==> src/rtl/uart_tx_sched_if.sv <==
// rtl/uart_tx_sched_if.sv - requester/line bundle for the shared UART transmitter
interface uart_tx_sched_if #(
    parameter int NUM_REQ = 4,
    parameter int DATA_W  = 8
);
    localparam int IDW = (NUM_REQ > 1) ? $clog2(NUM_REQ) : 1;

    logic                      baud_tick;
    logic [NUM_REQ-1:0]        req;
    logic [NUM_REQ*DATA_W-1:0] data;
    logic [NUM_REQ-1:0]        ack;
    logic [IDW-1:0]            grant_id;
    logic                      busy;
    logic                      tx;

    // Byte sources and baud generator side
    modport master (
        output baud_tick, req, data,
        input  ack, grant_id, busy, tx
    );

    // Scheduler/serializer side
    modport slave (
        input  baud_tick, req, data,
        output ack, grant_id, busy, tx
    );
endinterface

==> src/rtl/uart_tx_sched.sv <==
// rtl/uart_tx_sched.sv - round-robin requester scheduler and 8N1 serializer
module uart_tx_sched #(
    parameter int NUM_REQ = 4,
    parameter int DATA_W  = 8
) (
    input  logic             clk,
    input  logic             reset_n,
    uart_tx_sched_if.slave   bus
);
    localparam int IDW = (NUM_REQ > 1) ? $clog2(NUM_REQ) : 1;

    typedef enum logic [2:0] {
        IDLE      = 3'd0,
        WAIT_TICK = 3'd1,
        START     = 3'd2,
        DATA      = 3'd3,
        STOP      = 3'd4
    } state_t;

    state_t             state_q, state_d;
    logic [IDW-1:0]     last_grant_q, last_grant_d;
    logic [IDW-1:0]     grant_id_q, grant_id_d;
    logic [DATA_W-1:0]  shift_q, shift_d;
    logic [2:0]         bit_cnt_q, bit_cnt_d;
    logic               tx_q, tx_d;
    logic [NUM_REQ-1:0] ack_q, ack_d;

    logic [IDW-1:0]     winner;
    logic [IDW-1:0]     cand;
    logic               any_req;
    logic               grant;
    logic [DATA_W-1:0]  sel_byte;
    logic               tick;

    assign tick = bus.baud_tick;

    // Round-robin search starting one past the last granted requester
    always_comb begin
        winner  = '0;
        cand    = '0;
        any_req = 1'b0;
        for (int k = 1; k <= NUM_REQ; k++) begin
            cand = IDW'((int'(last_grant_q) + k) % NUM_REQ);
            if (!any_req && bus.req[cand]) begin
                winner  = cand;
                any_req = 1'b1;
            end
        end
    end

    // Byte of the current winner
    always_comb begin
        sel_byte = '0;
        for (int i = 0; i < NUM_REQ; i++) begin
            if (winner == IDW'(i)) begin
                sel_byte = bus.data[i*DATA_W +: DATA_W];
            end
        end
    end

    // State and datapath registers; reset drops the line to idle at once
    always_ff @(posedge clk or negedge reset_n) begin
        if (!reset_n) begin
            state_q      <= IDLE;
            last_grant_q <= IDW'(NUM_REQ - 1);
            grant_id_q   <= '0;
            shift_q      <= '0;
            bit_cnt_q    <= '0;
            tx_q         <= 1'b1;
            ack_q        <= '0;
        end else begin
            state_q      <= state_d;
            last_grant_q <= last_grant_d;
            grant_id_q   <= grant_id_d;
            shift_q      <= shift_d;
            bit_cnt_q    <= bit_cnt_d;
            tx_q         <= tx_d;
            ack_q        <= ack_d;
        end
    end

    // Next-state logic; requests are only looked at in IDLE and at the end of STOP
    always_comb begin
        state_d = state_q;
        grant   = 1'b0;
        case (state_q)
            IDLE: begin
                if (any_req) begin
                    grant   = 1'b1;
                    state_d = WAIT_TICK;
                end
            end
            WAIT_TICK: begin
                if (tick) state_d = START;
            end
            START: begin
                if (tick) state_d = DATA;
            end
            DATA: begin
                if (tick && bit_cnt_q == 3'(DATA_W - 1)) state_d = STOP;
            end
            STOP: begin
                if (tick) begin
                    if (any_req) begin
                        grant   = 1'b1;
                        state_d = START;
                    end else begin
                        state_d = IDLE;
                    end
                end
            end
            default: state_d = IDLE;
        endcase
    end

    // Output/datapath next values: grant latching, bit shifting, line level
    always_comb begin
        last_grant_d = last_grant_q;
        grant_id_d   = grant_id_q;
        shift_d      = shift_q;
        bit_cnt_d    = bit_cnt_q;
        tx_d         = tx_q;
        ack_d        = '0;
        if (grant) begin
            shift_d        = sel_byte;
            grant_id_d     = winner;
            last_grant_d   = winner;
            ack_d[winner]  = 1'b1;
        end
        case (state_q)
            IDLE: tx_d = 1'b1;
            WAIT_TICK: begin
                if (tick) tx_d = 1'b0;
            end
            START: begin
                if (tick) begin
                    tx_d      = shift_q[0];
                    bit_cnt_d = '0;
                end
            end
            DATA: begin
                if (tick) begin
                    if (bit_cnt_q == 3'(DATA_W - 1)) begin
                        tx_d = 1'b1;
                    end else begin
                        shift_d   = shift_q >> 1;
                        tx_d      = shift_q[1];
                        bit_cnt_d = bit_cnt_q + 3'd1;
                    end
                end
            end
            STOP: begin
                if (tick) tx_d = !any_req;
            end
            default: tx_d = 1'b1;
        endcase
    end

    assign bus.tx       = tx_q;
    assign bus.ack      = ack_q;
    assign bus.grant_id = grant_id_q;
    assign bus.busy     = (state_q != IDLE);
endmodule

==> src/flat_wrapper.sv <==
// flat-port wrapper written by rule: the top's interface ports become plain ports
module uart_tx_sched_flat 
#(
    parameter int NUM_REQ = 4,
    parameter int DATA_W  = 8
)
  (clk, reset_n, bus_baud_tick, bus_req, bus_data, bus_ack, bus_grant_id, bus_busy, bus_tx);
  uart_tx_sched_if #(.NUM_REQ(NUM_REQ), .DATA_W(DATA_W)) bus_i ();
  input  logic clk;
  input  logic reset_n;
  input wire logic [$bits(bus_i.baud_tick)-1:0] bus_baud_tick;
  input wire logic [$bits(bus_i.req)-1:0] bus_req;
  input wire logic [$bits(bus_i.data)-1:0] bus_data;
  output wire logic [$bits(bus_i.ack)-1:0] bus_ack;
  output wire logic [$bits(bus_i.grant_id)-1:0] bus_grant_id;
  output wire logic [$bits(bus_i.busy)-1:0] bus_busy;
  output wire logic [$bits(bus_i.tx)-1:0] bus_tx;
  assign bus_i.baud_tick = bus_baud_tick;
  assign bus_i.req = bus_req;
  assign bus_i.data = bus_data;
  assign bus_ack = bus_i.ack;
  assign bus_grant_id = bus_i.grant_id;
  assign bus_busy = bus_i.busy;
  assign bus_tx = bus_i.tx;
  uart_tx_sched #(.NUM_REQ(NUM_REQ), .DATA_W(DATA_W)) u_core (.clk(clk), .reset_n(reset_n), .bus(bus_i));
endmodule
==> config.mk <==
export PLATFORM = asap7
export DESIGN_NAME = uart_tx_sched_flat
export DESIGN_NICKNAME = d
export VERILOG_FILES = /design/src/rtl/uart_tx_sched_if.sv /design/src/rtl/uart_tx_sched.sv /design/src/flat_wrapper.sv
export SDC_FILE = /design/constraint.sdc
export NUM_CORES = 1
export LEC_CHECK = 0
export ABC_CLOCK_PERIOD_IN_PS = 280
export BUFFER_PORTS_ARGS = -buffer_cell BUFx2_ASAP7_75t_R
export CAP_MARGIN = 20
export CORE_UTILIZATION = 49
export CORNER = TC
export DETAILED_ROUTE_END_ITERATION = 10
export PLACE_DENSITY_LB_ADDON = 0.15
export SLEW_MARGIN = 20
export SYNTH_ARGS = -nofsm -noshare
export SYNTH_HDL_FRONTEND = slang
export SYNTH_SLANG_ARGS = --single-unit
export TNS_END_PERCENT = 100
==> constraint.sdc <==
# times in ps, capacitances in fF
create_clock -name clk -period 280 [get_ports clk]
set_input_delay 14 -clock clk [delete_from_list [all_inputs] [get_ports clk]]
set_output_delay 14 -clock clk [all_outputs]
set_load 0.5 [all_outputs]
==> Yosys cells after proc, flatten, opt, wreduce, memory -nomap -nowiden <==
Index checks and enable logic that the tools add are counted.
W data, S select, Z words.
{ "totals": {"register_bits": 23, "latch_bits": 0, "ramBits": 0, "mem_bits_ro": 0, "in_bits": 39, "out_inout_bits": 8, "wordCells": 96, "memories": 0} }
{ "op_classes": {"n_addsub": 5, "multipliers": 0, "div_mod_pow": 0, "magnitude_cmp": 6, "n_eq_ne": 15, "shifts": 0, "mux": 47, "n_bitwise": 0, "reduce_logical": 16} }
{ "op_table": {"columns": ["cell", "n"], "rows": [
  ["$mux W8", 8],
  ["$mux W3", 8],
  ["$mux W1", 16],
  ["$lt A2 B3 Y1 const B", 5],
  ["$pmux W3 S5", 1],
  ["$mux W2", 5],
  ["$ne A2 B2 Y1 const B", 5],
  ["$bmux W1 S2", 4],
  ["$reduce_and A4 Y1", 2],
  ["$eq A3 B2 Y1 const B", 2],
  ["$eq A3 B3 Y1 const B", 2],
  ["$pmux W3 S2", 1],
  ["$logic_and A1 B1 Y1", 5],
  ["$reduce_and A5 Y1", 1],
  ["$add A2 B1 Y2 const B", 2],
  ["$add A2 B2 Y2 const B", 2],
  ["$eq A2 B2 Y1 const B", 2],
  ["$logic_not A1 Y1", 4],
  ["$mux W4", 1],
  ["$ne A2 B1 Y1 const B", 2],
  ["$pmux W1 S4", 1],
  ["$add A3 B1 Y3 const B", 1],
  ["$eq A3 B1 Y1 const B", 1],
  ["$logic_not A3 Y1", 1],
  ["7 further kinds", 7]
]} }

==> Depth between registers and ports, before layout <==
Gate-level depths: netlist of the first run.
{ "logic_depth": {"word_depth": 22, "ltp_mapped": 7, "ltp_nobuf": 6} }

==> Least setup slack after synthesis of the first run <==
Ideal clock, no wire load.
{ "synth_path": {"path_kind": "flip-flop to flip-flop", "start": "register u_core.last_grant_q[1]", "end": "register u_core.shift_q[6]", "setup_ps": 8.4, "t_arrival_ps": 282.7, "required_time_ps": 271.6, "setup_slack_ps": -11.0, "stages_incl_launch_ff": 8, "n_path_buf": 1, "period_less_slack_ps": 291.0, "cell_sequence": "DFFASRHQNx1 > INVx1 > AND3x2 > OAI21x1 > BUFx6f > AO211x2 > OA211x2 > OA21x2"} }
{ "synth_via": {"elab_chain_len": 22, "elab_cells_between_ends": 41, "classes_between": "add/sub (4); eq/ne (3); mux (27); reduce/logical (7)"} }
{ "synth_rtl": {"columns": ["item", "line", "text"], "rows": [
  ["start, declared", "uart_tx_sched.sv:21", "logic [IDW-1:0] last_grant_q, last_grant_d;"],
  ["start signal, assigned", "uart_tx_sched.sv:65", "last_grant_q <= IDW'(NUM_REQ - 1);"],
  ["start signal, assigned", "uart_tx_sched.sv:73", "last_grant_q <= last_grant_d;"],
  ["$add A2 B1 Y2", "uart_tx_sched.sv:43", "cand = IDW'((int'(last_grant_q) + k) % NUM_REQ);"],
  ["$bmux W1 S2", "uart_tx_sched.sv:44", "if (!any_req && bus.req[cand]) begin"],
  ["$mux W1 (implied by the code)", "uart_tx_sched.sv:44", null],
  ["$mux W1", "uart_tx_sched.sv:44", null],
  ["$logic_not A1 Y1", "uart_tx_sched.sv:44", null],
  ["$logic_and A1 B1 Y1", "uart_tx_sched.sv:44", null],
  ["$mux W1", "uart_tx_sched.sv:44", null],
  ["$logic_not A1 Y1", "uart_tx_sched.sv:44", null],
  ["[4 not listed]", null, null],
  ["$mux W2", "uart_tx_sched.sv:44", null],
  ["$logic_not A2 Y1", "uart_tx_sched.sv:55", "if (winner == IDW'(i)) begin"],
  ["$mux W8 (4 in a row)", "uart_tx_sched.sv:55", null],
  ["$mux W8 *", "uart_tx_sched.sv:124", "if (grant) begin"],
  ["$mux W8", "uart_tx_sched.sv:143", "if (bit_cnt_q == 3'(DATA_W - 1)) begin"],
  ["$mux W8", "uart_tx_sched.sv:142", "if (tick) begin"],
  ["$mux W8 *", "uart_tx_sched.sv:130", "case (state_q)"],
  ["named net u_core.shift_d[6]", "uart_tx_sched.sv:23", "logic [DATA_W-1:0] shift_q, shift_d;"],
  ["end signal, assigned", "uart_tx_sched.sv:75", "shift_q <= shift_d;"],
  ["end, declared", "uart_tx_sched.sv:23", null]
]} }
Mark *: on every way through the listed nets, which the timed path passes. The rest lies on a longest branch. The select of a mux whose other input is x is not followed.
A chain may end at the register's enable or synchronous reset.

==> Worst setup path after layout of the first run <==
{ "layout_path": {"start": "register u_core.last_grant_q[1]", "end": "register u_core.shift_q[4]"} }
Same word-level chain as after synthesis.

==> run_results.csv, run 1 <==
group,metric,value,unit
run_status,status,"finished, violations left",
run_status,violations,"negative setup slack",
timing,max_freq,3440,MHz
timing,tightest_slew,89.7,ps
floorplanning,start_util,0.515,
yosys,syn_area_per_cell,0.136,um2
final_layout,syn_to_final_growth,31.3,%
yosys,async_flop_share,1.00,
drt,drcViolationCount,0,
clock_tree,cts.clk_slew.worst_paths,39,ps
global_route,gr-total-overflow,0,
global_route,first_global_vias,1892,
global_route,grt_pass1_wl,808,um
critical_path,start_kind,"flop",
clock_tree,cts_tree,"done",
timing,layout_min_cycle_time,291,ps
yosys,netlist_area,24.2,um2
drt,wl_m3,220,um
drt,wl_per_cell,1.49,um
timing,slew_viol_final,0,
yosys,syn_inst,178,
clock_tree,cts_buffer_depth,2,
clock_tree,root_buffer,"BUFx2",
drt,m2_length,174,um
drt,first_iter_violations,32,
floorplanning,num_rows,25,
timing,skew,4.77,ps
final_layout,utilization,0.677,
critical_path,cp.required,312,ps
timing,setup_viol,8,
clock_tree,cts_buffers,3,
clock_tree,clock_latency,48,ps
worst_hold_path,hp-class,"in2async",
yosys,ys_ff_latch,23,
place,dpl.hpwl,381,um
drt,via_per_inst,6.24,
pwr,swShare,0.377,
yosys,synth_top_cell_by_area,"DFFASRHQNx1",
yosys,synth_common_cells,"DFFASRHQNx1, OA211x2, INVx1, AO21x1, NAND2x1",
yosys,synth_cell_types,27,
clock_tree,clock_sinks,23,
drt,route.m4.wl,59,um
final_layout,antenna-diode-count,0,
place,gp_congestion,0.531,
place,port_buffers,46,
yosys,yosysSeqAreaShare,0.360,
yosys,synth_warnings,1,
drt,num_vias,1952,
pwr,netSwitchingPower,0.246,mW
floorplanning,die_area,81.6,um2
timing,maxSlewHeadroom,0.720,
final_layout,drive_gt1_frac,0.490,
pwr,p_clk_frac,0.084,
final_layout,final_nets,303,
pwr,powerDensity,20500,mW/mm2
drt,wl,466,um
global_route,grt_max_degree,21,
timing,setup_slack,-10.7,ps
floorplanning,core_area,47.0,um2
critical_path,crit_type,"reg2reg",
clock_tree,htree_levels,1,
critical_path,critPathMaxFanout,8,
critical_path,critPathArrivalTime,323,ps
floorplanning,die_x,9.03,um
flow_run,cap_violations,0,
timing,finalSetupTns,-59.3,ps
critical_path,end_kind,"flop",
pwr,p_leak,22.6,nW
pwr,seq_power_share,0.294,
yosys,synthFlopType,"DFFASRHQNx1",
drt,ant_nets,0,
pwr,ir_drop,4.07,mV
yosys,synth_top_area_frac,0.360,
floorplanning,io_pins,47,
timing,rsz0062_at_grt,"true",
yosys,ys_top_cells_by_area,"DFFASRHQNx1, OA211x2, AO211x2",
pwr,p_comb_frac,0.622,
global_route,track_usage,0.0768,
timing,finalCritPeriodShare,1.04,
pwr,internal-power,0.405,mW
timing,final-hold-violation-count,0,
floorplanning,die_y,9.03,um
drt,dr.pass1.iters,4,
worst paths after layout:
path,to,startpoint,depth (start not counted),slack (ps)
max in group asynchronous,u_core.shift_q[1],reset_n,5,204
hold / removal,u_core.bus.tx,reset_n,4,3
min in group clk,u_core.bus.tx,bus_baud_tick,3,9
setup / recovery,u_core.shift_q[4],u_core.last_grant_q[1],7,-11
setup reg to reg,u_core.shift_q[4],u_core.last_grant_q[1],7,-11
hold reg to reg,u_core.bus.grant_id[1],u_core.bus.grant_id[1],1,56
per-layer routing:
metal,up-vias,global-route usage,share of wire
M1,795,-,-
M2,1032,0.172,0.37
M3,111,0.150,0.47
M4,14,0.0328,0.13
M5,0,0.0196,0.026
M6,0,0,0
M7,-,0,0
power by group through the flow:
stage	sequential [mW]	combinational [mW]	clock, mW
floorplan	0.201	0.320	0
global placement	0.194	0.399	0
detailed placement	0.195	0.400	0
CTS	0.192	0.405	0.0552
global route	0.195	0.425	0.0575
finish	0.192	0.405	0.0545
registers in the layout, summed over array words and instances (netlist names):
signal and cells:
u_core.last_grant_q 2, u_core.bus.grant_id 2, u_core.state_q 3, u_core.bus.tx 1, u_core.shift_q 8, u_core.bus.ack 4
u_core.bit_cnt_q 3
cells by family (layout without fill, tap and decap cells):
logic type,after synthesis,in the layout,synth area share
flip-flops,23,23,0.360
other,1,23,0.00181
AND/OR/NAND/NOR,50,50,0.185
XOR/XNOR,1,1,0.00662
AO/OA/AOI/OAI,73,73,0.369
buffers and inverters,30,93,0.0782
cell type report:
type	instances	area, um2
Multi-Input combinational cell	124	13.7
Tie cell	23	1.01
Tap cell	50	1.46
Clock buffer	4	0.423
Sequential cell	23	8.72
Timing Repair Buffer	70	5.67
Inverter	19	0.846
Fill cell	270	15.2
critical path, cell delays in order (launching register included):
cell	delay, ps
DFFASRHQNx1	88
AND2x2	32
AO21x1	24
BUFx3	19
AOI221x1	27
BUFx3	32
OA211x2	29
OA21x2	22
per-stage QoR:
step                      total power, mW  instance area, um2  hold slack (ps)  std cells  setup WS, ps
after detailed placement            0.596                30.9             34.0        303         -3.85
after CTS                           0.652                31.8             3.18        313         -9.59
final                               0.651                31.8             2.62        313         -10.7
after floorplan                     0.521                25.4            -12.7        200         -9.47
after global routing                0.677                31.8             3.35        313         -17.1
after global placement              0.593                30.9             33.0        303         0.178
timing repair:
| item | in CTS | in global routing |
|---|---|---|
| resized for setup | 0 | 1 |
| hold buffers | 5 | 0 |
| setup endpoints to repair | 8 | 8 |
| setup buffers | 1 | 0 |
| pin swaps | 5 | 0 |
| endpoints found under the hold margin | 25 | 0 |
layout by cell type, fill, tap and decap left out, types with 4 or more instances in the layout:
master / instances
DFFASRHQNx1: 23
NAND2x1: 13
TIEHIx1: 23
AO32x1: 4
BUFx2: 54
BUFx3: 14
OA211x2: 23
OA21x2: 9
OR3x1: 5
AO211x2: 6
AND2x2: 9
INVx1: 18
BUFx6f: 5
OAI21x1: 10
AND3x1: 10
AO21x1: 14
No activity file was read; power rests on OpenSTA's default activity.
==> run 2: changes to the inputs <==
- REMOVE_ABC_BUFFERS: not set -> 1
==> run_results.csv, run 2 (synthesis gave the netlist of run 1 again) <==
group,metric,value,unit
drt,dr.pass1.iters,4,
final_layout,utilization,0.667,
timing,layout_min_cycle_time,284,ps
global_route,grt_pass1_wl,792,um
critical_path,crit_path_start,"u_core.last_grant_q[1]",
critical_path,crit_buf_inv,2,
place,placed_area,30.7,um2
worst_hold_path,hp-class,"in2async",
floorplanning,core_area,47.0,um2
final_layout,drive_gt1_frac,0.479,
floorplanning,io_pins,47,
timing,finalCritPeriodShare,1.02,
critical_path,cp.required,314,ps
floorplanning,die_area,81.6,um2
final_layout,top_register,"u_core.shift_q",
drt,wl_per_cell,1.52,um
clock_tree,cts_buffer_depth,2,
drt,drcViolationCount,0,
pwr,p_comb_frac,0.628,
floorplanning,num_rows,25,
global_route,gr-total-overflow,0,
place,dpl.hpwl,379,um
timing,setup_viol,6,
clock_tree,clock_sinks,23,
final_layout,fillers,293,
pwr,internal-power,0.391,mW
final_layout,final_nets,301,
timing,finalSetupTns,-22.0,ps
clock_tree,htree_levels,1,
global_route,busiest_layer,"M2",
place,dpl.cell_count,302,
pwr,ir_drop,3.85,mV
pwr,swShare,0.384,
pwr,p_clk_frac,0.068,
timing,skew,4.43,ps
critical_path,crit_path_max_incr_delay,82,ps
global_route,track_usage,0.0769,
critical_path,end_kind,"flop",
pwr,seq_power_share,0.304,
final_layout,syn_to_final_growth,29.5,%
critical_path,critPathMostFrequentCell,"OA211x2",
pwr,netSwitchingPower,0.244,mW
clock_tree,cts_tree,"done",
drt,wl,473,um
drt,ant_nets,0,
run_status,status,"finished, violations left",
drt,first_iter_violations,33,
timing,max_freq,3520,MHz
timing,slew_viol_final,0,
place,port_buffers,46,
timing,maxSlewHeadroom,0.721,
final_layout,antenna-diode-count,0,
floorplanning,die_y,9.03,um
critical_path,critPathArrivalTime,318,ps
global_route,grt.m4_usage,0.0359,
drt,num_vias,1941,
final_layout,final_area,31.4,um2
pwr,powerDensity,20200,mW/mm2
timing,tightest_slew,89.1,ps
final_layout,largest_reg_flops,8,
critical_path,crit_chain,"INVx1 > AND3x2 > BUFx6f > OA211x2 > AO211x2 > OA211x2 > OA21x2",
global_route,grt_use_m3,0.149,
timing,setup_slack,-4.45,ps
flow_run,cap_violations,0,
timing,rsz0062_at_grt,"true",
place,pre_cts_ws,0.443,ps
run_status,violations,"negative setup slack",
global_route,first_global_vias,1826,
clock_tree,cts_buffers,3,
critical_path,slowest_stage,"DFFASRHQNx1",
global_route,grt_max_degree,21,
critical_path,rr_startpoint,"u_core.last_grant_q[1]",
clock_tree,cts.clk_slew.worst_paths,38,ps
floorplanning,start_util,0.515,
critical_path,cp_top_family,"compound AO/OA/AOI/OAI gates",
global_route,m2_usage,0.161,
clock_tree,clock_latency,49,ps
pwr,p_leak,22.1,nW
place,gp_congestion,0.547,
critical_path,crit_type,"reg2reg",
drt,via_per_inst,6.24,
floorplanning,die_x,9.03,um
timing,final-hold-violation-count,0,
critical_path,critPathMaxFanout,13,
clock_tree,root_buffer,"BUFx2",
final_layout,final_cell_mix,"BUFx2, OA211x2, DFFASRHQNx1, TIEHIx1, INVx1",
final_layout,layout.cells.non_filler,311,
final_layout,final_common_cell,"BUFx2",
critical_path,start_kind,"flop",
-- run 2: cell types whose count changed in the layout (fill, tap and decap cells not counted) --
cell    previous run  this run
AO22x2             1         0
AND3x2             0         1
AND3x4             1         0
BUFx10             1         0
AO22x1             0         1
BUFx3             14        12
INVx2              1         0
BUFx2             54        55
INVx1             18        19
-- run 2: power groups by stage --
stage	sequential [mW]	clock (mW)	combinational (mW)
2_1_floorplan	0.203	0	0.283
3_3_place_gp	0.195	0	0.395
3_5_place_dp	0.196	0	0.398
4_1_cts	0.193	0.0436	0.400
5_1_grt	0.196	0.0467	0.418
6_report	0.193	0.0434	0.398
-- run 2: final cells by class --
type	instances	area (um2)	area share
multi-input cells	124	13.6	0.433
tie cells	23	1.01	0.0321
inverters	19	0.831	0.0265
well taps	50	1.46	0.0465
repair buffers	68	5.50	0.175
clock buffers	4	0.292	0.00929
flip-flops and latches	23	8.72	0.278
-- run 2: worst register-to-register path: stages, from the launching register on --
cell	delay [ps]
DFFASRHQNx1	82
INVx1	26
AND3x2	39
BUFx6f	24
OA211x2	29
AO211x2	23
OA211x2	26
OA21x2	21
-- run 2: per-stage QoR --
stage | hold slack, ps | power [mW]
floorplan | -12.7 | 0.486
global placement | 34.0 | 0.591
detailed placement | 33.4 | 0.594
CTS | 1.45 | 0.636
global route | 0.658 | 0.661
finish | 2.64 | 0.635
-- run 2: repair_timing --
item | in CTS | in global routing
hold buffers | 5 | 0
setup buffers | 0 | 0
resized for setup | 0 | 0
hold endpoints to repair | 24 | 0
pin swaps | 1 | 0
setup endpoints to repair | 6 | 8
-- run 2: worst paths after layout --
| kind | to | slack [ps] | depth (start not counted) |
|---|---|---|---|
| max | u_core.shift_q[5] | -4 | 7 |
| min | u_core.bus.tx | 3 | 4 |
| min reg2reg | u_core.bus.grant_id[1] | 54 | 1 |
| max reg2reg | u_core.shift_q[5] | -4 | 7 |
| min in group clk | u_core.bus.tx | 8 | 3 |
| max in group asynchronous | u_core.shift_q[2] | 205 | 5 |
-- run 2: layer usage --
| layer | wire [um] | part of all wire |
|---|---|---|
| M7 | 0 | 0 |
| M6 | 0 | 0 |
| M5 | 19 | 0.040 |
| M4 | 51 | 0.11 |
| M3 | 222 | 0.47 |
| M2 | 180 | 0.38 |
==> run 3: changes to the inputs <==
- CORE_UTILIZATION: 49 -> 35
==> run_results.csv, run 3 (synthesis gave the netlist of run 1 again) <==
group,metric,value,unit
drt,via_per_inst,6.18,
timing,finalCritPeriodShare,1.03,
drt,drcViolationCount,0,
critical_path,end_kind,"flop",
floorplanning,num_rows,30,
timing,skew,4.61,ps
global_route,grt_max_degree,21,
drt,wl,507,um
pwr,netSwitchingPower,0.244,mW
clock_tree,cts_buffers,3,
final_layout,top_register,"u_core.shift_q",
floorplanning,die_x,10.3,um
clock_tree,clock_latency,49,ps
final_layout,drive_gt1_frac,0.481,
run_status,status,"finished, violations left",
timing,setup_viol,8,
pwr,internal-power,0.386,mW
global_route,grt_pass1_wl,826,um
place,port_buffers,46,
floorplanning,start_util,0.362,
clock_tree,cts_buffer_depth,2,
timing,max_freq,3470,MHz
pwr,p_clk_frac,0.069,
pwr,finalPower,0.630,mW
final_layout,antenna-diode-count,0,
drt,ant_nets,0,
place,gp_congestion,0.521,
timing,tightest_slew,90.5,ps
critical_path,critPathArrivalTime,335,ps
pwr,ir_drop,3.39,mV
final_layout,final_cell_mix,"BUFx2, OA211x2, DFFASRHQNx1, TIEHIx1, INVx1",
run_status,violations,"negative setup slack",
drt,first_iter_violations,33,
final_layout,syn_to_final_growth,30.1,%
floorplanning,core_area,66.9,um2
place,dpl.hpwl,395,um
drt,dr.pass1.iters,3,
timing,rsz0062_at_grt,"true",
final_layout,final_common_cell,"BUFx2",
floorplanning,die_y,10.3,um
critical_path,start_kind,"flop",
pwr,seq_power_share,0.306,
final_layout,largest_reg_flops,8,
critical_path,crit_type,"reg2reg",
final_layout,utilization,0.471,
timing,finalSetupTns,-49.1,ps
critical_path,cp.required,328,ps
timing,maxSlewHeadroom,0.717,
timing,layout_min_cycle_time,288,ps
global_route,gr-total-overflow,0,
clock_tree,clock_sinks,23,
timing,final-hold-violation-count,0,
drt,wl_per_cell,1.58,um
flow_run,cap_violations,0,
drt,num_vias,1976,
worst_hold_path,hp-class,"in2async",
critical_path,critPathMaxFanout,6,
clock_tree,root_buffer,"BUFx2",
clock_tree,cts_tree,"done",
timing,setup_slack,-7.88,ps
place,pre_cts_ws,-1.17,ps
pwr,powerDensity,20000,mW/mm2
global_route,first_global_vias,1826,
global_route,track_usage,0.0580,
clock_tree,htree_levels,1,
floorplanning,die_area,107,um2
pwr,swShare,0.387,
floorplanning,io_pins,47,
clock_tree,cts.clk_slew.worst_paths,39,ps
final_layout,final_nets,300,
timing,slew_viol_final,0,
pwr,p_leak,21.9,nW
pwr,p_comb_frac,0.624,
## run 3: worst max-delay path: stages (launching register included)
cell         delay (ps)
DFFASRHQNx1          86
AND2x2               32
AO21x1               25
AO221x1              38
BUFx6f               25
AO211x2              22
OA211x2              34
OA21x2               24
## run 3: final timing paths
check	from	to	slack [ps]	depth (start not counted)
worst max register to register	u_core.last_grant_q[1]	u_core.shift_q[4]	-8	7
worst max-delay path	u_core.last_grant_q[1]	u_core.shift_q[4]	-8	7
worst min register to register	u_core.bus.grant_id[0]	u_core.bus.grant_id[0]	55	1
max in group asynchronous	reset_n	u_core.shift_q[0]	204	5
min in group clk	bus_baud_tick	u_core.bus.tx	9	3
worst min-delay path	reset_n	u_core.bus.tx	2	4
## run 3: power groups by stage
stage | Clock (mW) | Sequential [mW] | Combinational, mW
2_1_floorplan | 0 | 0.203 | 0.283
3_3_place_gp | 0 | 0.196 | 0.394
3_5_place_dp | 0 | 0.197 | 0.394
4_1_cts | 0.0449 | 0.193 | 0.396
5_1_grt | 0.0473 | 0.197 | 0.415
6_report | 0.0438 | 0.193 | 0.393
## run 3: cell type report
| class | count | area, um2 |
|---|---|---|
| clock buffers | 4 | 0.292 |
| fillers | 387 | 35.4 |
| inverters | 19 | 0.846 |
| multi-input cells | 124 | 13.6 |
| flip-flops and latches | 23 | 8.72 |
| well taps | 60 | 1.75 |
| tie cells | 23 | 1.01 |
| repair buffers | 67 | 5.35 |
## run 3: what timing repair did
item,CTS,global route
setup buffers,0,0
hold buffers,5,0
pin swaps,1,4
gates resized for setup,0,1
endpoints found under the setup margin,7,8
hold endpoints to repair,26,0
## run 3: layer usage
layer | part of all wire | GRT usage | vias up | wire length [um]
M4 | 0.099 | 0.0262 | 22 | 50
M6 | 0 | 0 | 0 | 0
M2 | 0.40 | 0.129 | 1063 | 204
M3 | 0.46 | 0.109 | 102 | 234
M5 | 0.036 | 0.0202 | 0 | 18
M7 | 0 | 0 | - | 0
M1 | - | - | 789 | -
## run 3: metrics by stage
step                      hold WS (ps)  cells  instance area (um2)
after floorplan                  -12.7    189                 24.1
after global placement            35.5    311                 30.9
after detailed placement          34.8    311                 30.9
after CTS                         2.00    320                 31.5
after global routing              3.34    320                 31.5
final                             1.89    320                 31.5
